The PDK used here is IHP SG13G2 with a modified .lib file: the timing, capacitance and power values were changed, while the .lef, .gds and wire RC files are unchanged. All results below are for the modified .lib, and differ from what the original PDK gives.

===== config.mk =====
export PLATFORM = ihp-sg13g2
export DESIGN_NAME = piso_feeder
export DESIGN_NICKNAME = d
export VERILOG_FILES = /design/src/rtl/fsm_defs.sv /design/src/rtl/bit_counter.sv /design/src/rtl/piso_feeder.sv
export SDC_FILE = /design/constraint.sdc
export NUM_CORES = 1
export LEC_CHECK = 0
export ABC_AREA = 1
export ABC_CLOCK_PERIOD_IN_PS = 1400
export BUFFER_PORTS_ARGS = -buffer_cell sg13g2_buf_4
export CAP_MARGIN = 10
export CORE_MARGIN = 24
export CORE_UTILIZATION = 38
export CTS_CLUSTER_SIZE = 6
export DETAILED_ROUTE_END_ITERATION = 7
export GPL_TIMING_DRIVEN = 0
export LIB_FILES = /design/modified/sg13g2_stdcell_typ_1p20V_25C.lib
export SLEW_MARGIN = 20
export SYNTH_ARGS = -nofsm -noshare
export SYNTH_HDL_FRONTEND = slang
export SYNTH_SLANG_ARGS = --single-unit

===== constraint.sdc =====
create_clock -name clk -period 1.4 [get_ports clk]
set_input_delay 0.14 -clock clk [delete_from_list [all_inputs] [get_ports clk]]
set_output_delay 0.14 -clock clk [all_outputs]
set_load 0.01 [all_outputs]

===== src/rtl/fsm_defs.sv =====
// Shared definitions for the serial feeder and the detector FSMs it drives.
// Holds the common state encoding and the found/not-found output levels.
package fsm_defs;

  // Any encoding outside these three recovers to StIdle.
  typedef enum logic [1:0] {
    StIdle  = 2'b00,
    StShift = 2'b01,
    StDone  = 2'b10
  } state_e;

  localparam logic Found    = 1'b1;
  localparam logic NotFound = 1'b0;

endpackage


===== src/rtl/bit_counter.sv =====
// Bit position counter for the serializer.
// Ports:
//   clk   - system clock, all updates on posedge
//   reset - synchronous active-low reset, clears the count
//   clr   - synchronous clear (wins over en)
//   en    - increment enable
//   cnt   - current count, $clog2(WIDTH) bits wide
module bit_counter #(
  parameter int unsigned WIDTH = 8,
  localparam int unsigned CntW = $clog2(WIDTH)
) (
  input  logic            clk,
  input  logic            reset,
  input  logic            clr,
  input  logic            en,
  output logic [CntW-1:0] cnt
);

  logic [CntW-1:0] cnt_q, cnt_d;

  always_comb begin
    cnt_d = cnt_q;
    if (clr) begin
      cnt_d = '0;
    end else if (en) begin
      cnt_d = cnt_q + CntW'(1);
    end
  end

  always_ff @(posedge clk) begin
    if (!reset) begin
      cnt_q <= '0;
    end else begin
      cnt_q <= cnt_d;
    end
  end

  assign cnt = cnt_q;

endmodule


===== src/rtl/piso_feeder.sv =====
// Parallel-in serial-out feeder for the 1101 detector.
// Captures a WIDTH-bit word when idle and shifts it out one bit per enabled
// cycle, then pulses done for one cycle before becoming ready again.
// Ports:
//   clk       - system clock, all updates on posedge
//   reset     - synchronous active-low reset
//   data_in   - parallel word to serialize
//   load      - capture request, honoured only while ready
//   en        - shift-advance enable; low stalls the stream
//   ready     - high when a load will be accepted
//   x         - serial bit
//   bit_valid - high while x carries a payload bit
//   done      - one-cycle pulse after the last bit of a word
module piso_feeder
  import fsm_defs::*;
#(
  parameter int unsigned WIDTH     = 8,
  parameter bit          MSB_FIRST = 1'b1
) (
  input  logic             clk,
  input  logic             reset,
  input  logic [WIDTH-1:0] data_in,
  input  logic             load,
  input  logic             en,
  output logic             ready,
  output logic             x,
  output logic             bit_valid,
  output logic             done
);

  localparam int unsigned CntW = $clog2(WIDTH);

  state_e           state_q, state_d;
  logic [WIDTH-1:0] shreg_q, shreg_d;
  logic [CntW-1:0]  cnt;
  logic             cnt_clr, cnt_en, last_bit;

  bit_counter #(
    .WIDTH(WIDTH)
  ) u_bit_counter (
    .clk  (clk),
    .reset(reset),
    .clr  (cnt_clr),
    .en   (cnt_en),
    .cnt  (cnt)
  );

  assign last_bit = (cnt == CntW'(WIDTH - 1));

  always_comb begin
    state_d = state_q;
    shreg_d = shreg_q;
    cnt_clr = 1'b0;
    cnt_en  = 1'b0;
    unique case (state_q)
      StIdle: begin
        if (load) begin
          shreg_d = data_in;
          cnt_clr = 1'b1;
          state_d = StShift;
        end
      end
      StShift: begin
        if (en) begin
          shreg_d = MSB_FIRST ? (shreg_q << 1) : (shreg_q >> 1);
          // The counter stops at WIDTH-1 so it never wraps inside a word.
          if (last_bit) begin
            state_d = StDone;
          end else begin
            cnt_en = 1'b1;
          end
        end
      end
      StDone:  state_d = StIdle;
      default: state_d = StIdle;
    endcase
  end

  always_ff @(posedge clk) begin
    if (!reset) begin
      state_q <= StIdle;
      shreg_q <= '0;
    end else begin
      state_q <= state_d;
      shreg_q <= shreg_d;
    end
  end

  // Moore outputs: decoded from state and shift register only.
  always_comb begin
    ready     = 1'b0;
    x         = 1'b0;
    bit_valid = 1'b0;
    done      = NotFound;
    unique case (state_q)
      StIdle:  ready = 1'b1;
      StShift: begin
        bit_valid = 1'b1;
        x         = MSB_FIRST ? shreg_q[WIDTH-1] : shreg_q[0];
      end
      StDone:  done = Found;
      default: ready = 1'b0;
    endcase
  end

endmodule


===== ihp-sg13g2_excerpts/config.mk =====
# From ihp-sg13g2/config.mk (excerpt)
# The design's config.mk overrides what is set with ?=.
export DONT_USE_CELLS += \
sg13g2_lgcp_1 \
sg13g2_sighold \
sg13g2_slgcp_1 \
sg13g2_dfrbp_2
export IO_PLACER_V ?= Metal2
export IO_PLACER_H ?= Metal3
export MIN_ROUTING_LAYER    ?= Metal2
export MAX_ROUTING_LAYER    ?= Metal5

===== ihp-sg13g2_excerpts/tech.lef =====
# From ihp-sg13g2/lef/sg13g2_tech.lef (excerpt)
LAYER Metal2
  TYPE ROUTING ;
  DIRECTION VERTICAL ;
  PITCH 0.48 ;
  WIDTH 0.20 ;
END Metal2
LAYER Metal3
  TYPE ROUTING ;
  DIRECTION HORIZONTAL ;
  PITCH 0.42 ;
  WIDTH 0.20 ;
END Metal3
LAYER Metal4
  TYPE ROUTING ;
  DIRECTION VERTICAL ;
  PITCH 0.48 ;
  WIDTH 0.20 ;
END Metal4
LAYER Metal5
  TYPE ROUTING ;
  DIRECTION HORIZONTAL ;
  PITCH 0.42 ;
  WIDTH 0.20 ;
END Metal5
# From ihp-sg13g2/lef/sg13g2_stdcell.lef (excerpt)
SITE CoreSite
  CLASS CORE ;
  SIZE 0.48 BY 3.78 ;
END CoreSite

===== ihp-sg13g2_excerpts/setRC.tcl =====
# From ihp-sg13g2/setRC.tcl (excerpt)
# Resistance in kohm and capacitance in pF, per um of wire. Final timing uses extracted values instead.
set_layer_rc -layer Metal2 -resistance 2.53519E-03 -capacitance 1.69121E-04
set_layer_rc -layer Metal3 -resistance 1.54329E-03 -capacitance 1.82832E-04
set_layer_rc -layer Metal4 -resistance 6.31424E-04 -capacitance 1.66454E-04
set_layer_rc -layer Metal5 -resistance 6.84051E-04 -capacitance 8.57431E-05
set_wire_rc -signal -resistance 2.07259E-03 -capacitance 1.73072E-04
set_wire_rc -clock -resistance 2.48603E-03 -capacitance 1.44812E-04

===== ihp-sg13g2_excerpts/modified/cells.lib =====
/* modified .lib: these are not the original PDK's values */
/* An excerpt, not the whole library; the values are the modified ones that the flow read. It holds,
   for a selection of cell families, the type with the most instances after synthesis of run 1. Some
   cells of the worst setup path after layout of run 1 are included. Delay tables are given for some
   arcs of that path, cut to the rows and columns near its slews and loads. The other tables are
   samples, cut to their first index points. Everything else is left out. */
/* /design/modified/sg13g2_stdcell_typ_1p20V_25C.lib (modified) */
library (sg13g2_stdcell_typ_1p20V_25C) {
  delay_model : table_lookup;
  capacitive_load_unit (1,pf);
  leakage_power_unit : "1pW";
  time_unit : "1ns";
  voltage_unit : "1V";
  nom_voltage : 1.2;
  power_lut_template (POWER_7x7ds1) {
    variable_1 : input_transition_time;
    variable_2 : total_output_net_capacitance;
  }
  lu_table_template (TIMING_DELAY_7x7ds1) {
    variable_1 : input_net_transition;
    variable_2 : total_output_net_capacitance;
  }
  power_lut_template (passive_POWER_7x1ds1) {
    variable_1 : input_transition_time;
  }
  cell (sg13g2_a21oi_1) {
    area : 9.072;
    cell_leakage_power : 97.3055;
    pin (Y) {
      direction : "output";
      function : "!((A1*A2)+B1)";
      timing () {
        related_pin : "A1";
        timing_sense : negative_unate;
        timing_type : combinational;
        cell_rise (TIMING_DELAY_7x7ds1) {
          index_1 ("0.0186, 0.0966");
          index_2 ("0.001, 0.0234");
          values ( \
            "0.0478484, 0.182277", \
            "0.0741008, 0.215385" \
          );
        }
      }
    }
    pin (A1) {
      direction : "input";
      capacitance : 0.00253169;
      rise_capacitance : 0.00250817;
      fall_capacitance : 0.00255521;
    }
    pin (A2) {
      direction : "input";
      capacitance : 0.00256157;
      rise_capacitance : 0.00260049;
      fall_capacitance : 0.00252265;
    }
    pin (B1) {
      direction : "input";
      capacitance : 0.00241776;
      rise_capacitance : 0.00247699;
      fall_capacitance : 0.00235854;
    }
  }
  cell (sg13g2_buf_1) {
    area : 7.2576;
    pin (X) {
      direction : "output";
      function : "A";
      timing () {
        related_pin : "A";
        timing_sense : positive_unate;
        timing_type : combinational;
        cell_fall (TIMING_DELAY_7x7ds1) {
          index_1 ("0.0186, 0.0966, 0.174");
          index_2 ("0.001, 0.0234, 0.039");
          values ( \
            "0.0553332, 0.113286, 0.149913", \
            "0.0897554, 0.149243, 0.185939", \
            "0.110692, 0.171637, 0.208448" \
          );
        }
      }
    }
    pin (A) {
      direction : "input";
      capacitance : 0.00255763;
      rise_capacitance : 0.00259078;
      fall_capacitance : 0.00252448;
    }
  }
  cell (sg13g2_buf_2) {
    area : 9.072;
    pin (X) {
      direction : "output";
      function : "A";
      timing () {
        related_pin : "A";
        timing_sense : positive_unate;
        timing_type : combinational;
        cell_rise (TIMING_DELAY_7x7ds1) {
          index_1 ("0.0186, 0.0966, 0.174");
          index_2 ("0.001, 0.0468");
          values ( \
            "0.0588717, 0.132512", \
            "0.0981838, 0.172959", \
            "0.12362, 0.19995" \
          );
        }
      }
    }
    pin (A) {
      direction : "input";
      capacitance : 0.00295976;
      rise_capacitance : 0.00300919;
      fall_capacitance : 0.00291034;
    }
  }
  cell (sg13g2_buf_4) {
    area : 14.5152;
    pin (X) {
      direction : "output";
      function : "A";
      timing () {
        related_pin : "A";
        timing_sense : positive_unate;
        timing_type : combinational;
        cell_rise (TIMING_DELAY_7x7ds1) {
          index_1 ("0.0966, 0.174");
          index_2 ("0.001, 0.0936");
          values ( \
            "0.11819, 0.198822", \
            "0.149172, 0.232401" \
          );
        }
      }
    }
    pin (A) {
      direction : "input";
      capacitance : 0.00418343;
      rise_capacitance : 0.0043609;
      fall_capacitance : 0.00400597;
    }
  }
  cell (sg13g2_buf_8) {
    area : 23.5872;
    cell_leakage_power : 789.667;
    pin (X) {
      direction : "output";
      function : "A";
    }
    pin (A) {
      direction : "input";
      capacitance : 0.00967933;
      rise_capacitance : 0.009841;
      fall_capacitance : 0.00951767;
    }
  }
  cell (sg13g2_dfrbpq_1) {
    area : 48.9888;
    cell_leakage_power : 490.095;
    pin (Q) {
      direction : "output";
      function : "IQ";
    }
    pin (CLK) {
      direction : "input";
      capacitance : 0.00249271;
      rise_capacitance : 0.00267242;
      fall_capacitance : 0.00228306;
      internal_power () {
        rise_power (passive_POWER_7x1ds1) {
          index_1 ("0.0186, 0.0966");
          values ( \
            "0.00839557, 0.00810198" \
          );
        }
      }
    }
    pin (D) {
      direction : "input";
      capacitance : 0.00127766;
      rise_capacitance : 0.00126858;
      fall_capacitance : 0.00128675;
    }
    pin (RESET_B) {
      direction : "input";
      capacitance : 0.00457799;
      rise_capacitance : 0.00458693;
      fall_capacitance : 0.00457054;
    }
    ff (IQ,IQN) {
      clear : "RESET_B'";
      clocked_on : "CLK";
      next_state : "D";
    }
  }
  cell (sg13g2_dfrbpq_2) {
    area : 50.8032;
    pin (Q) {
      direction : "output";
      function : "IQ";
      timing () {
        related_pin : "CLK";
        timing_sense : non_unate;
        timing_type : rising_edge;
        cell_fall (TIMING_DELAY_7x7ds1) {
          index_1 ("0.0186, 0.0966");
          index_2 ("0.001, 0.0468, 0.078");
          values ( \
            "0.273545, 0.375837, 0.433334", \
            "0.335172, 0.437345, 0.494904" \
          );
        }
      }
    }
    pin (CLK) {
      direction : "input";
      capacitance : 0.00250115;
      rise_capacitance : 0.00268116;
      fall_capacitance : 0.00229114;
    }
    pin (D) {
      direction : "input";
      capacitance : 0.00128095;
      rise_capacitance : 0.001272;
      fall_capacitance : 0.00128992;
    }
    pin (RESET_B) {
      direction : "input";
      capacitance : 0.00461765;
      rise_capacitance : 0.00462697;
      fall_capacitance : 0.00460988;
    }
    ff (IQ,IQN) {
      clear : "RESET_B'";
      clocked_on : "CLK";
      next_state : "D";
    }
  }
  cell (sg13g2_inv_1) {
    area : 5.4432;
    cell_leakage_power : 90.7246;
    pin (Y) {
      direction : "output";
      function : "!(A)";
      timing () {
        related_pin : "A";
        timing_sense : negative_unate;
        timing_type : combinational;
        cell_rise (TIMING_DELAY_7x7ds1) {
          index_1 ("0.0186, 0.0966");
          index_2 ("0.001, 0.0234, 0.039");
          values ( \
            "0.0224155, 0.0925376, 0.139669", \
            "0.0434184, 0.138843, 0.187853" \
          );
        }
      }
      internal_power () {
        related_pin : "A";
        rise_power (POWER_7x7ds1) {
          index_1 ("0.0186, 0.0966");
          index_2 ("0.001, 0.0234");
          values ( \
            "0.00201943, 0.00259686", \
            "0.00201883, 0.00227543" \
          );
        }
      }
    }
    pin (A) {
      direction : "input";
      capacitance : 0.00289612;
      rise_capacitance : 0.00294839;
      fall_capacitance : 0.00284387;
    }
  }
  cell (sg13g2_nand2_1) {
    area : 7.2576;
    cell_leakage_power : 103.994;
    pin (Y) {
      direction : "output";
      function : "!(A*B)";
      timing () {
        related_pin : "A";
        timing_sense : negative_unate;
        timing_type : combinational;
        cell_fall (TIMING_DELAY_7x7ds1) {
          index_1 ("0.0966, 0.174");
          index_2 ("0.001, 0.0234, 0.039");
          values ( \
            "0.0725157, 0.226871, 0.315342", \
            "0.0901086, 0.275641, 0.37016" \
          );
        }
      }
    }
    pin (A) {
      direction : "input";
      capacitance : 0.00239532;
      rise_capacitance : 0.00242994;
      fall_capacitance : 0.0023607;
    }
    pin (B) {
      direction : "input";
      capacitance : 0.00247184;
      rise_capacitance : 0.0025697;
      fall_capacitance : 0.00237397;
    }
  }
  cell (sg13g2_nor2_1) {
    area : 7.2576;
    cell_leakage_power : 77.1189;
    pin (Y) {
      direction : "output";
      function : "!(A+B)";
      timing () {
        related_pin : "B";
        timing_sense : negative_unate;
        timing_type : combinational;
        cell_rise (TIMING_DELAY_7x7ds1) {
          index_1 ("0.0186, 0.0966, 0.174");
          index_2 ("0.001, 0.0234");
          values ( \
            "0.034026, 0.161169", \
            "0.0559856, 0.19506", \
            "0.0678472, 0.226991" \
          );
        }
      }
      internal_power () {
        related_pin : "B";
        rise_power (POWER_7x7ds1) {
          index_1 ("0.0186, 0.0966, 0.174");
          index_2 ("0.001, 0.0234");
          values ( \
            "0.00287702, 0.00341514", \
            "0.00276958, 0.0030889", \
            "0.00296805, 0.00306041" \
          );
        }
      }
    }
    pin (A) {
      direction : "input";
      capacitance : 0.0031319;
      rise_capacitance : 0.00310255;
      fall_capacitance : 0.00316126;
    }
    pin (B) {
      direction : "input";
      capacitance : 0.00300663;
      rise_capacitance : 0.00308255;
      fall_capacitance : 0.0029307;
    }
  }
  cell (sg13g2_nor2b_1) {
    area : 9.072;
    pin (Y) {
      direction : "output";
      function : "!(A+!B_N)";
      timing () {
        related_pin : "B_N";
        timing_sense : positive_unate;
        timing_type : combinational;
        cell_fall (TIMING_DELAY_7x7ds1) {
          index_1 ("0.0186, 0.0966, 0.174");
          index_2 ("0.001, 0.0234, 0.039");
          values ( \
            "0.0565716, 0.108402, 0.141998", \
            "0.0886308, 0.141595, 0.175266", \
            "0.108532, 0.162438, 0.196172" \
          );
        }
      }
    }
    pin (A) {
      direction : "input";
      capacitance : 0.00301118;
      rise_capacitance : 0.0030873;
      fall_capacitance : 0.00293507;
    }
    pin (B_N) {
      direction : "input";
      capacitance : 0.00233391;
      rise_capacitance : 0.00236501;
      fall_capacitance : 0.00230281;
    }
  }
  cell (sg13g2_o21ai_1) {
    area : 9.072;
    cell_leakage_power : 108.91;
    pin (Y) {
      direction : "output";
      function : "!((A1+A2)*B1)";
      timing () {
        related_pin : "A1";
        timing_sense : negative_unate;
        timing_type : combinational;
        cell_rise (TIMING_DELAY_7x7ds1) {
          index_1 ("0.0186, 0.0966");
          index_2 ("0.001, 0.0234");
          values ( \
            "0.0688467, 0.230336", \
            "0.0982087, 0.263713" \
          );
        }
      }
    }
    pin (A1) {
      direction : "input";
      capacitance : 0.0032704;
      rise_capacitance : 0.00336025;
      fall_capacitance : 0.00318055;
    }
    pin (A2) {
      direction : "input";
      capacitance : 0.00324038;
      rise_capacitance : 0.00342171;
      fall_capacitance : 0.00305905;
    }
    pin (B1) {
      direction : "input";
      capacitance : 0.00311334;
      rise_capacitance : 0.00320063;
      fall_capacitance : 0.00302605;
    }
  }
  cell (sg13g2_tiehi) {
    area : 7.2576;
    cell_leakage_power : 72.5826;
    pin (L_HI) {
      direction : "output";
      function : "1";
    }
  }
}

# results with the modified .lib
# Yosys cells after proc, flatten, opt, wreduce, memory -nomap -nowiden
# Cells that the tools add are included.
[totals]
regBits = 13
inputBits = 12
out_inout_bits = 4
word_cells = 32
[classes]
add_sub_neg = 1
eq_ne = 6
n_mux = 16
n_bitwise = 1
n_reduce_logical = 5
[op_table]
columns = ["cell", "n"]
rows = [
  ["8-bit two-way mux", 2],
  ["8-bit case mux with 2 select lines", 1],
  ["1-bit two-way mux", 9],
  ["2-bit two-way mux", 3],
  ["2-bit inequality test (second input constant)", 3],
  ["3-bit AND reduction", 2],
  ["2-bit case mux with 2 select lines", 1],
  ["3-bit by 1-bit adder with 3-bit output (second input constant)", 1],
  ["3-bit equality test (second input constant)", 1],
  ["2-bit by 1-bit equality test with 1-bit output (second input constant)", 1],
  ["2-bit equality test (second input constant)", 1],
  ["2-bit zero test", 1],
  ["2-bit nonzero test", 1],
  ["2-bit OR reduction", 1],
  ["1-bit NOT", 1],
]

# Logic depth before layout (Yosys ltp)
# Gate-level depths: netlist of run 1.
[logic_depth]
depth_word = 4
ltp_mapped = 7
mapped_depth_nobuf = 7

# Modules after synthesis
# A second synthesis of run 1 with hierarchy kept.
[unflattened]
cells_unflattened = 93
area_unflattened_um2 = 1351.7
[modules_own_cells]
columns = ["module", "instances", "cells_each", "area_per_inst_um2", "seq_area_each_um2"]
rows = [
  ["piso_feeder", 1, 76, 1077.8, 489.9],
  ["bit_counter", 1, 17, 274.0, 147.0],
]

# Worst setup path before layout of run 1
# No wires, ideal clock.
[synth_path]
path_kind = "register to register"
startpoint = "register state_q[0]"
endpoint = "register u_bit_counter.cnt_q[1], in the netlist u_bit_counter.cnt[1]"
setup_ns = 0.204
arrival_ns = 0.877
required_ns = 1.196
path_slack_ns = 0.319
stages_incl_launch_ff = 6
path_buffers = 1
period_less_slack_ns = 1.081
cell_sequence = "dfrbpq_1 inv_4 nor3_2 buf_8 a21oi_2 nor3_2"
[synth_via]
elab_chain_len = 3
word_cells_on_any_way = 5
cone_classes = "eq/ne (1); mux (2); reduce/logical (2)"
[synth_rtl]
columns = ["item", "line", "text"]
rows = [
  ["from (decl)", "piso_feeder.sv:33", "state_e state_q, state_d;"],
  ["from (signal assigned)", "piso_feeder.sv:81", "state_q <= StIdle;"],
  ["from (signal assigned)", "piso_feeder.sv:84", "state_q <= state_d;"],
  ["2-bit zero test", "piso_feeder.sv:55", "unique case (state_q)"],
  ["1-bit two-way mux", "piso_feeder.sv:55", ""],
  ["2-bit OR reduction (no source line)", "-", ""],
  ["to (signal assigned)", "bit_counter.sv:34", "cnt_q <= cnt_d;"],
  ["to (decl)", "bit_counter.sv:19", "logic [CntW-1:0] cnt_q, cnt_d;"],
]
# Several ways; a longest one is shown, not always the timed one.
# A chain may end at the register's enable or synchronous reset.

# Worst setup path in the final report of run 1
[layout_path]
startpoint = "register state_q[1]"
endpoint = "register shreg_q[0]"
[layout_via]
elab_chain_len = 3
word_cells_on_any_way = 7
cone_classes = "eq/ne (3); mux (1); reduce/logical (3)"
[layout_rtl]
columns = ["item", "line", "text"]
rows = [
  ["2-bit by 1-bit equality test with 1-bit output / 2-bit zero test (equally long branches)", "piso_feeder.sv:55", ""],
  ["2-bit inequality test (no source line) / 2-bit nonzero test (equally long branches)", "-", ""],
  ["3-bit AND reduction (no source line)", "-", ""],
  ["to (signal assigned)", "piso_feeder.sv:85", "shreg_q <= shreg_d;"],
  ["to (decl)", "piso_feeder.sv:34", "logic [WIDTH-1:0] shreg_q, shreg_d;"],
]
# Several ways; a longest one is shown, not always the timed one.

# Use of the excerpt's cells after synthesis of run 1
[synth_cell_usage]
columns = ["cell", "n", "area_um2"]
rows = [
  ["nor2_1", 39, 283.0],
  ["nor2b_1", 17, 154.2],
  ["inv_1", 16, 87.1],
  ["dfrbpq_1", 13, 636.9],
  ["a21oi_1", 2, 18.1],
  ["nand2_1", 2, 14.5],
  ["buf_8", 1, 23.6],
  ["buf_4", 1, 14.5],
  ["o21ai_1", 1, 9.1],
  ["tiehi", 1, 7.3],
  ["types not in the excerpt (7)", 21, 225.0],
  ["total", 114, 1473.3],
]

# Slew, load and delay along the final worst setup path of run 1
# Extracted parasitics: loads include the wires, and delays are computed at the effective capacitance, not at the whole load.
[layout_launch]
path_kind = "register to register"
launch_clk_at_ns = 0.1844
[layout_arcs]
columns = ["cell", "pins", "edge_in_out", "wire_delay_in_ns", "input_transition_ns", "load_cap_pF", "arc_delay_ns", "out_arrival_ns"]
rows = [
  ["dfrbpq_2", "CLK -> Q", "rise -> fall", 0.0000, 0.0813, 0.0219, 0.3696, 0.5541],
  ["buf_1", "A -> X", "fall -> fall", 0.0001, 0.0756, 0.0104, 0.1052, 0.6594],
  ["nor3_2", "A -> Y", "fall -> rise", 0.0001, 0.0441, 0.0141, 0.1314, 0.7909],
  ["buf_4", "A -> X", "rise -> rise", 0.0002, 0.1154, 0.0122, 0.1356, 0.9266],
  ["buf_2", "A -> X", "rise -> rise", 0.0000, 0.0352, 0.0427, 0.1340, 1.0607],
  ["nand2_1", "A -> Y", "rise -> fall", 0.0003, 0.1004, 0.0031, 0.0879, 1.1488],
  ["nor2b_1", "B_N -> Y", "fall -> fall", 0.0000, 0.0610, 0.0036, 0.0801, 1.2290],
  ["nor2_1", "B -> Y", "fall -> rise", 0.0000, 0.0331, 0.0041, 0.0559, 1.2849],
]
[layout_capture]
arrival_ns = 1.2850
required_ns = 1.3964
path_slack_ns = 0.1114

# results with the modified .lib
==> results by stage, run 1 <==
Clocking:
- The number of buffers created by CTS is 3.
- CTS built an H-tree with a depth of 1.
- The worst-case clock buffer depth is 2.
- CTS placed an instance of sg13g2_buf_2 at the clock tree root.
- After clock tree synthesis, the clock-pin slew on the worst setup and hold paths is approximately 0.08 ns.
- Counting every sink on the clock net gives 13.
- The later pin in the worst-skew pair is clocked with a latency of ~0.18 ns.
- TritonCTS built the clock tree.

Timing:
- The setup total negative slack is 0 ns.
- In this run the tightest slew margin relative to its limit is 0.924.
- The final-report setup violation count is 0.
- On the final layout, the worst clock skew is 0.00653 ns.
- The number of pins with negative max-slew slack in the final report is 0.
- The count of final hold-check violations is 0.
- The number of max-fanout violations in the final report came to 0.
- The fraction of the cycle the final worst path needs is 0.920.
- The transition time at the pin with the least slew margin is approximately 0.19 ns.
- Setup repair after global routing left no endpoint under its margin.
- Based on the critical path, the design can be clocked at up to roughly 780 MHz.
- The final critical path time including I/O delays and setup is 1.29 ns.
- In the post-route analysis, the smallest setup slack over all paths is 0.111 ns.

Detailed routing:
- Dividing the detail-routed via count by the number of cells gives 4.92.
- The routed layout has roughly 770 vias.
- The routed design uses 54 um of Metal4 wire.
- The final routed DRC violation total is 0.
- The post-detailed-routing wire length is 2840 um.
- The routed length per placed instance is 18.2 um.
- The initial detailed-routing violation count is 30.
- Once detail routing completed, the nets flagged for antenna violations numbered 0.
- The first-pass iteration count of the detailed router is 4.
- The wire length on Metal3 is 1270 um.
- The detailed router put a total of 1520 um of wire on Metal2.

Die:
- The floorplan step set the die height to 110 um.
- The number of tap instances is 0.
- The horizontal extent of the die is 110 um.
- The initial core utilization is 0.420.
- The core box area is about 0.0035 sq mm.
- The floorplan step defined a die boundary enclosing 0.0122 sq mm.
- The placement row count is 15.
- The top-level port count is 16.

Synth:
- For this run, the register share of the synthesized area comes to 0.432.
- The largest total area in the synthesized netlist belongs to sg13g2_dfrbpq_1.
- Of the total synthesized cell area, the portion taken by AND, OR, NAND and NOR gates is 0.442.
- By area, the combinational part of the netlist is dominated by simple AND/OR/NAND/NOR gates.
- For this run, the number of Yosys warnings is 1.
- After synthesis, the cell types taking the most area are sg13g2_dfrbpq_1 (43%), sg13g2_nor2_1 (19%), sg13g2_nor2b_1 (10%), sg13g2_nor3_1 (7.4%), sg13g2_inv_1 (5.9%).
- The mux share of post-synthesis cell area is 0.
- The netlist area before placement is 0.00147 sq mm.
- Of the total synthesized cell area, the portion taken by XOR and XNOR cells is 0.
- The cell count after synthesis came out at 114.
- The post-synthesis compound-gate area fraction is 0.0283.
- A synthesized cell averages 12.9 sq um.
- The area share of the leading cell type in the synthesized netlist is 0.432.
- The number of unique standard cell types used by synthesis is 17.
- The number of register bits inferred by synthesis is 13.

GRT:
- The first-pass GRT wire length is 4600 um.
- The initial antenna violation count was 0.
- The total routing usage reported by global routing is 0.0340.
- Entering global routing, the biggest net connects 9 pins.
- The number of global-route vias before repair is just under 800.
- For this run the aggregate overflow at the end of global routing stands at 0.

Hold path:
- The launch point of the worst hold path is reset.
- The terminating pin of the worst hold path is shreg_q[1].
- The cell depth of the worst min-delay path is 2.
- The tightest min-delay check is of the in2reg type.

Setup path:
- The data required time of the worst path is 1.40 ns.
- The kind of start point of the critical path is a flip-flop.
- The data arrival time of the worst path is about 1.3 ns.
- The worst register-to-register path has a setup slack of about 0.11 ns.
- The depth of the worst register-to-register path is 7.
- The maximum fanout count along the critical path is 8.
- The critical setup path kind is reg2reg.
- STA classifies the critical path endpoint as a flip-flop.
- The endpoint identified for the worst register-to-register timing path is shreg_q[0].
- The startpoint of the worst register-to-register path is state_q[1].

Placed design:
- The count of buffers added on input and output ports is 15.
- The congestion estimate from routability-driven global placement came to 0.493.
- The estimated wirelength of the detail-placed design is 2150 um.
- Timing analysis after detailed placement gives a worst setup slack of -0.0390 ns.

Layout:
- Registers take 640 sq um.
- Relative to the synthesized area, the layout overhead comes to 29.1%.
- The most frequent standard cell in the layout excluding fill and tap cells is sg13g2_nor2_1.
- In the final layout, the multi-input gates occupy 693 sq um.
- The post-layout net count is 169.
- The top cell types in the final layout, fill and taps aside, are sg13g2_nor2_1 (39), sg13g2_nor2b_1 (17), sg13g2_inv_1 (16), sg13g2_buf_4 (16), sg13g2_tiehi (13).
- The proportion of layout cells with a drive suffix above 1 is 0.212.
- The count of fill cells added during filler insertion is 209.
- The number of antenna diodes in the final layout is 0.

Outcome:
- The flow ran to the end, and the final reports show no timing, DRC or antenna violations.

Run:
- The tool flagged a number of max-cap violations equal to 0.

Pwr:
- The static power due to leakage is 131 nW.
- The maximum resistive drop on vdd is 0.00518 V.
- The power per unit of standard cell area is about 370 mW/mm^2.
-- cell type report --
type | count | area share
timing repair buffer | 26 | 0.159
multi-input combinational | 81 | 0.365
tie | 13 | 0.0496
buffer | 2 | 0.0200
inverter | 17 | 0.0515
clock buffer | 4 | 0.0181
sequential | 13 | 0.337
-- stage by stage --
stage	utilization	total power, mW	cells	instance area, sq um	hold slack [ns]
6_report	0.542	0.704	156	1900	0.142
2_1_floorplan	-	0.498	126	1560	0.251
3_5_place_dp	0.515	0.555	145	1810	0.360
3_3_place_gp	0.506	0.547	141	1780	0.353
5_1_grt	0.542	0.748	156	1900	0.116
4_1_cts	0.530	0.708	151	1860	0.133
-- sequential cells by signal, summed over array words and instances, names as in the netlist --
signal	flops
u_bit_counter.cnt	3
state_q	2
shreg_q	8
-- kinds of logic (layout without fill, tap and decap cells) --
family,after synthesis,in the layout
compound gates,4,4
buf+inv,19,49
simple gates,77,77
other cells,1,13
flops,13,13
-- critical path: stages (launching register included) --
cell and delay (ns):
sg13g2_dfrbpq_2 0.37, sg13g2_buf_1 0.11, sg13g2_nor3_2 0.13, sg13g2_buf_4 0.14, sg13g2_buf_2 0.13, sg13g2_nand2_1 0.09
sg13g2_nor2b_1 0.08, sg13g2_nor2_1 0.06
-- worst max path at each step --
stage / cells past startpoint / endpoint / slack (ns) / startpoint
floorplan: 5 / u_bit_counter.cnt[1] / 0.32 / state_q[0]
global placement: 6 / shreg_q[2] / 0.19 / state_q[0]
detailed placement: 6 / u_bit_counter.cnt[1] / -0.04 / state_q[0]
CTS: 5 / u_bit_counter.cnt[1] / 0.03 / state_q[1]
global route: 7 / shreg_q[0] / 0.03 / state_q[1]
finish: 7 / shreg_q[0] / 0.11 / state_q[1]
-- synthesized netlist by cell type --
cell type and count:
sg13g2_inv_1 16, sg13g2_nor2_1 39, sg13g2_a21oi_2 1, sg13g2_nand2_1 2
sg13g2_buf_8 1, sg13g2_tiehi 1, sg13g2_dfrbpq_1 13, sg13g2_a21oi_1 2
sg13g2_o21ai_1 1, sg13g2_nor3_2 3, sg13g2_nand2_2 1, sg13g2_nor2b_1 17
sg13g2_buf_4 1, sg13g2_nor3_1 12, sg13g2_nor2_2 2, sg13g2_inv_4 1
sg13g2_nand3_1 1
-- layer usage --
layer / track usage / share of wire
Metal5: 0 / 0
Metal4: 0 / 0.019
Metal2: 0.0878 / 0.53
Metal3: 0.0524 / 0.45
-- report_power, final --
part / internal, mW / switching (mW)
registers: 0.396 / 0.00512
logic: 0.0865 / 0.0666
clock network: 0.0740 / 0.0760
-- what timing repair did --
action | in CTS | in global routing
resized for setup | 2 | 2
setup buffers | 2 | 5
endpoints found under the setup margin | 8 | 8
hold buffers | 0 | 0
pin swaps | 0 | 1
No activity file was read; power rests on OpenSTA's default activity.
==> inputs of run 2 (changes only) <==
--- a/config.mk
+++ b/config.mk
@@ -13,7 +13,6 @@
 export CORE_UTILIZATION = 38
 export CTS_CLUSTER_SIZE = 6
 export DETAILED_ROUTE_END_ITERATION = 7
-export GPL_TIMING_DRIVEN = 0
 export LIB_FILES = /design/modified/sg13g2_stdcell_typ_1p20V_25C.lib
 export SLEW_MARGIN = 20
 export SYNTH_ARGS = -nofsm -noshare
# results with the modified .lib
==> results by stage, run 2 (same netlist as run 1, synthesis figures left out) <==
Outcome:
- The run finished with clean final reports.

Timing:
- The transition time at the pin with the least slew margin came to 0.214 ns (+0.0238 ns).
- The worst slew slack as a fraction of its limit is 0.915 (-0.00950).
- The least setup slack across all paths after layout was 0.156 ns (+0.0442 ns).
- The number of pins with negative max-slew slack in the final report came to 0 (unchanged).
- The setup total negative slack is 0 ns (unchanged).
- The timing-limited maximum frequency is 804 MHz (+3.6%).
- The final-report setup violation count is 0 (unchanged).
- The final hold slack is 0.144 ns (+0.00289 ns).
- The count of final hold-check violations was 0 (unchanged).
- The clock skew is 0.00352 ns (-0.00301 ns).
- Setup repair after global routing left no endpoint under its margin.
- The number of max-fanout violations in the final report came to 0 (unchanged).
- The final critical path time including I/O delays and setup is 1.24 ns (-0.0442 ns).
- The fraction of the cycle the final worst path needs was 0.889 (-0.0316).

Setup path:
- The data required time of the worst path is 1.26 ns (-0.14 ns).
- The data arrival time of the worst path is 1.10 ns (-0.18 ns).
- The maximum fanout count along the critical path is 8 (unchanged).
- The worst setup path is launched from a flip-flop.
- The delay of the slowest cell on the worst path was 0.40 ns (+0.03 ns).
- The cell family contributing the most delay on the critical path is flip-flops.
- The standard cell with the maximum stage delay on the critical path is sg13g2_dfrbpq_2.
- The number of buffers and inverters on the critical path is 3 (unchanged).
- The signal on the critical path passes through inv_1 -> nand2_2 -> buf_2 -> nor2_1 -> buf_4.
- STA classifies the critical path endpoint as a primary output.
- The setup path with the least slack is of type reg2out.

Die:
- The placement row count is 15 (unchanged).
- The core box area is 0.00351 sq mm (unchanged).
- The top-level port count is 16 (unchanged).
- The die area is 0.0122 sq mm (unchanged).
- The initial core utilization came to 0.420 (unchanged).
- The horizontal extent of the die is 110 um (unchanged).
- The die extent in y is 110 um (unchanged).
- The number of tap instances is 0 (unchanged).

Detailed routing:
- The overall via count from detail_route is 730 (-4.9%).
- The routed length per placed instance is 18.1 um (-0.67%).
- The final routed DRC violation total is 0 (unchanged).
- The post-detailed-routing wire length is 2660 um (-6.4%).
- The remaining number of nets flagged by the antenna check after routing came to 0 (unchanged).
- The first-pass iteration count of the detailed router is 4 (unchanged).
- The initial detailed-routing violation count is 31 (+3.3%).
- The detail-routed via count per cell came to 4.97 (+0.87%).

Clocking:
- The number of buffers inserted to repair setup after CTS is 0 (-2).
- CTS placed an instance of sg13g2_buf_2 at the clock tree root.
- The H-tree level count is 1 (unchanged).
- The post-CTS clock slew at the launch and capture registers of the worst setup and hold paths is 0.08 ns (about the same).
- The TritonCTS clock tree is built.
- The number of buffers created by CTS came to 3 (unchanged).
- The insertion delay to the later sink of the worst-skew pair came to 0.18 ns (about the same).
- The hold buffer count at cts is 0 (unchanged).
- The worst-case clock buffer depth was 2 (unchanged).
- The count of clock tree sinks is 13 (unchanged).

Pwr:
- The maximum resistive drop on vdd is 0.00475 V (-8.4%).
- The clock power share is 0.217 (+0.004).
- The internal power consumption is 0.545 mW (-2.2%).
- The proportion of total power due to net switching came to 0.208 (-0.00170).
- The power per unit of standard cell area is 380 mW/mm^2 (+2.5%).
- The portion of total power attributed to sequential cells is 0.585 (+0.015).
- The part of the power in combinational logic is 0.198 (-0.019).
- The static power due to leakage is 135 nW (+2.8%).
- The net switching power of the design is 0.143 mW (-3.2%).

Layout:
- The register area came to 640 sq um (unchanged).
- The proportion of layout cells with a drive suffix above 1 is 0.204 (-0.00746).
- The antenna diode count is 0 (unchanged).
- The top cell types in the final layout, fill and taps aside, are sg13g2_nor2_1 (39), sg13g2_nor2b_1 (17), sg13g2_inv_1 (16).
- The number of flip-flops in the largest register is 8 (unchanged).
- The area growth from synthesis to layout is 22.9%.
- The count of fill cells added during filler insertion is 218 (+4.3%).
- The area of all placed cells without fillers was 0.00181 sq mm (-4.8%).
- The most frequent standard cell in the layout excluding fill and tap cells is sg13g2_nor2_1.
- The combined area of the multi-input logic cells was 693 sq um (unchanged).
- The post-layout net count is 160 (-5.3%).
- The register with the most flip-flops in the final layout is shreg_q.

Hold path:
- The worst hold path belongs to the class in2reg.

Placed design:
- The post-placement worst setup slack is 0.166 ns (+0.205 ns).
- The total of buffers placed on input and output ports is 15 (unchanged).
- The estimated wirelength of the detail-placed design is 2160 um (+0.62%).
- The placed cell area was 0.00177 sq mm (-1.9%).
- The global placement routability congestion was 0.494 (+0.22%).

GRT:
- The number of global-route vias before repair is 752 (-3.5%).
- The initial antenna violation count is 0 (unchanged).
- The global-route congestion overflow total came to 0 (unchanged).
- The total routing usage reported by global routing was 0.0344 (+0.000419).
- The first-pass GRT wire length was 4660 um (+1.3%).
- The maximum number of pins on one net before global-route repair came to 9 (unchanged).

Run:
- The number of maximum-capacitance constraint violations was 0 (unchanged).
run 2: cell count changes in the layout (fill, tap and decap cells not counted), sizes merged:
cell / previous run / this run
buf: 32 / 23
run 2: layer usage:
metal   wire length (um)  vias up  track usage
Metal1                 -      409            -
Metal2              1390      305       0.0921
Metal3              1190       16       0.0506
Metal4                81        0            0
Metal5                 0        -            0
run 2: layout make-up:
cell class              count  share of cell area
inverters                  17              0.0541
multi-input cells          81               0.383
clock buffers               4              0.0190
flip-flops and latches     13               0.354
repair buffers             19               0.138
tie cells                  13              0.0521
run 2: metrics by stage:
| step | utilization | total power [mW] | instances |
|---|---|---|---|
| floorplan | - | 0.498 | 126 |
| global placement | 0.505 | 0.544 | 143 |
| detailed placement | 0.505 | 0.546 | 143 |
| CTS | 0.515 | 0.695 | 147 |
| global route | 0.516 | 0.729 | 147 |
| finish | 0.516 | 0.688 | 147 |
run 2: worst register-to-register path, stage delays in order (launching register included):
cell and delay (ns):
sg13g2_dfrbpq_2 0.40, sg13g2_inv_1 0.09, sg13g2_nand2_2 0.09, sg13g2_buf_2 0.14, sg13g2_nor2_1 0.09, sg13g2_nor2_1 0.05
sg13g2_nor2_1 0.06, sg13g2_nor2_1 0.04, sg13g2_nor2b_1 0.05
run 2: worst paths after layout:
path	start	end	slack, ns	cells past startpoint
max	state_q[1]	x	0.16	5
min	reset	shreg_q[1]	0.14	2
max reg2reg	state_q[1]	shreg_q[6]	0.21	8
min reg2reg	u_bit_counter.cnt[2]	u_bit_counter.cnt[2]	0.47	2
run 2: power groups by stage:
stage	logic (mW)	registers [mW]	clock network (mW)
floorplan	0.0889	0.409	0
global placement	0.134	0.410	0
detailed placement	0.136	0.410	0
CTS	0.137	0.401	0.158
global route	0.152	0.402	0.175
finish	0.136	0.402	0.149
run 2: what timing repair did:
action	CTS	global route
setup endpoints to repair	0	5
endpoints found under the hold margin	0	0
gates resized for setup	0	2
==> inputs of run 3 (changes only) <==
--- a/config.mk
+++ b/config.mk
@@ -9,7 +9,6 @@
 export ABC_CLOCK_PERIOD_IN_PS = 1400
 export BUFFER_PORTS_ARGS = -buffer_cell sg13g2_buf_4
 export CAP_MARGIN = 10
-export CORE_MARGIN = 24
 export CORE_UTILIZATION = 38
 export CTS_CLUSTER_SIZE = 6
 export DETAILED_ROUTE_END_ITERATION = 7
# results with the modified .lib
==> results by stage, run 3 (same netlist as run 1, synthesis figures left out) <==
Outcome:
- The flow ran to the end, and the final reports show no timing, DRC or antenna violations.

Die:
- The top-level port count is 16 (unchanged).
- The horizontal extent of the die is 97.3 um (-12%).
- The die area is 0.00946 sq mm (-22%).
- The number of tap instances is 0 (unchanged).
- The die extent in y is 97.3 um (-12%).
- The initial core utilization is 0.393 (-0.0262).
- The core box area came to 0.00374 sq mm (+6.7%).
- The placement row count is 16 (+1).

Detailed routing:
- The routed length per placed instance is 16.4 um (-9.7%).
- The detailed-routing wirelength on Metal2 is 1250 um (-10%).
- The Metal4 wire length was 39 um (-52%).
- The remaining number of nets flagged by the antenna check after routing is 0 (unchanged).
- The detail-routed via count per cell was 4.76 (-4.1%).
- The first-pass iteration count of the detailed router was 4 (unchanged).
- The wire length on Metal3 is 1120 um (-6.3%).
- The final routed DRC violation total is 0 (unchanged).
- The post-detailed-routing wire length is 2400 um (-9.7%).
- The overall via count from detail_route is 700 (-4.1%).
- The initial detailed-routing violation count is 47 (+52%).

GRT:
- The global-route congestion overflow total is 0 (unchanged).
- The total routing usage reported by global routing is 0.0403 (+0.00588).
- The initial antenna violation count is 0 (unchanged).
- The maximum number of pins on one net before global-route repair is 9 (unchanged).
- The number of global-route vias before repair is 769 (+2.3%).
- The first-pass GRT wire length is 4210 um (-9.6%).

Timing:
- The count of final hold-check violations came to 0 (unchanged).
- The final critical path time including I/O delays and setup was 1.22 ns (-0.0234 ns).
- Setup repair after global routing left no endpoint under its margin.
- The transition time at the pin with the least slew margin came to 0.204 ns (-0.00930 ns).
- The final-report setup violation count is 0 (unchanged).
- The number of pins with negative max-slew slack in the final report was 0 (unchanged).
- The clock skew came to 0.00559 ns (+0.00207 ns).
- The worst slew slack as a fraction of its limit is 0.918 (+0.00371).
- The final hold slack is 0.144 ns (-0.000955 ns).
- The number of max-fanout violations in the final report came to 0 (unchanged).
- The timing-limited maximum frequency is 819 MHz (+1.9%).
- The setup total negative slack is 0 ns (unchanged).
- The fraction of the cycle the final worst path needs was 0.872 (-0.0167).

Placed design:
- The total of buffers placed on input and output ports is 15 (unchanged).
- The estimated wirelength of the detail-placed design is 1930 um (-10%).
- The global placement routability congestion is 0.477 (-3.5%).

Setup path:
- The internal reg-to-reg setup slack is 0.20 ns (about the same).
- STA classifies the critical path startpoint as a flip-flop.
- The delay of the slowest cell on the worst path is 0.40 ns (about the same).
- The standard cell with the maximum stage delay on the critical path is sg13g2_dfrbpq_2.
- The depth of the worst register-to-register path is 6 (-2).
- The type of element capturing the critical path is a primary output.
- The startpoint of the worst register-to-register path is state_q[0].
- The data arrival time of the worst path is 1.08 ns (-0.02 ns).
- The worst setup path is of the reg2out kind.
- The maximum fanout count along the critical path was 8 (unchanged).
- Walking the worst path, the cells encountered are inv_1 -> nand2_2 -> buf_2 -> nor2_1 -> buf_4.
- The terminus of the critical flop-to-flop path is shreg_q[4].
- The data required time of the worst path came to 1.26 ns (about the same).

Clocking:
- The H-tree level count is 1 (unchanged).
- The post-CTS clock slew at the launch and capture registers of the worst setup and hold paths is 0.08 ns (about the same).
- The count of clock tree sinks came to 13 (unchanged).
- The worst-case clock buffer depth is 2 (unchanged).
- The insertion delay to the later sink of the worst-skew pair is 0.18 ns (about the same).
- TritonCTS built the clock tree.
- The number of buffers inserted to repair setup after CTS came to 0 (unchanged).
- The root buffer cell chosen for the clock tree is sg13g2_buf_2.
- The number of buffers created by CTS is 3 (unchanged).

Pwr:
- The static power due to leakage is 154 nW (+14%).
- The maximum resistive drop on vdd was 0.00445 V (-6.2%).
- The power per unit of standard cell area is 378 mW/mm^2 (-0.36%).

Layout:
- The number of flip-flops in the largest register was 8 (unchanged).
- The antenna diode count is 0 (unchanged).
- The count of fill cells added during filler insertion is 235 (+7.8%).
- Leaving out fill and tap cells, the most frequent cell in the layout is sg13g2_nor2_1.
- The proportion of layout cells with a drive suffix above 1 was 0.204 (unchanged).
- The library cells used most frequently in the layout, excluding fill and tap cells, are sg13g2_nor2_1 (39), sg13g2_nor2b_1 (17), sg13g2_inv_1 (16).
- The post-layout net count is 160 (unchanged).
- The combined area of the multi-input logic cells is 693 sq um (unchanged).
- The area growth from synthesis to layout was 22.9% (unchanged).
- The register area was 640 sq um (unchanged).
- The largest register by flop count is shreg_q.

Run:
- The number of maximum-capacitance constraint violations was 0 (unchanged).

Hold path:
- The min-delay analysis places its worst path in the category in2reg.
- The launch point of the worst hold path is reset.
- The cell depth of the worst min-delay path is 2 (unchanged).
- The worst hold path terminates at shreg_q[7].
## run 3: cell counts in the layout (fill, tap and decap cells not counted)
Identical to the previous run, type by type.
## run 3: worst max-delay path: cells and delay by family, from the launching register on
kind | cells | cell delay, ns
buf+inv | 3 | 0.34
flops | 1 | 0.40
simple gates | 2 | 0.16
## run 3: cell type report
cell class,count,share of cell area
Multi-Input combinational cell,81,0.383
Sequential cell,13,0.354
Timing Repair Buffer,19,0.138
Inverter,17,0.0541
Tie cell,13,0.0521
Clock buffer,4,0.0190
## run 3: routing by layer
layer	track usage	vias up	share of wire
Metal1	-	408	-
Metal2	0.101	282	0.52
Metal3	0.0652	10	0.46
Metal4	0	0	0.016
Metal5	0	-	0
## run 3: where the power goes
group	total, mW	internal, mW	switching, mW
Clock	0.148	0.0739	0.0737
Combinational	0.135	0.0743	0.0605
Sequential	0.403	0.396	0.00633
Total	0.685	0.544	0.140
## run 3: stage by stage
stage | cell area, sq um | total power [mW] | worst slack, ns | cells | util
floorplan | 1560 | 0.498 | 0.319 | 126 | -
global placement | 1770 | 0.544 | 0.177 | 143 | 0.473
detailed placement | 1770 | 0.545 | 0.150 | 143 | 0.473
CTS | 1810 | 0.692 | 0.0814 | 147 | 0.483
global route | 1810 | 0.725 | 0.0578 | 147 | 0.484
finish | 1810 | 0.685 | 0.179 | 147 | 0.484
## run 3: worst max path at each step
stage          slack [ns]                    to  depth (start not counted)        from
3_3_place_gp         0.18            shreg_q[6]                          6  state_q[0]
4_1_cts              0.08                     x                          4  state_q[0]
3_5_place_dp         0.15            shreg_q[4]                          6  state_q[0]
2_1_floorplan        0.32  u_bit_counter.cnt[1]                          5  state_q[0]
5_1_grt              0.06                     x                          5  state_q[1]
6_report             0.18                     x                          5  state_q[1]
## run 3: timing repair
action | CTS | global route
hold buffers | 0 | 0
resized for setup | 0 | 2
endpoints found under the setup margin | 0 | 6
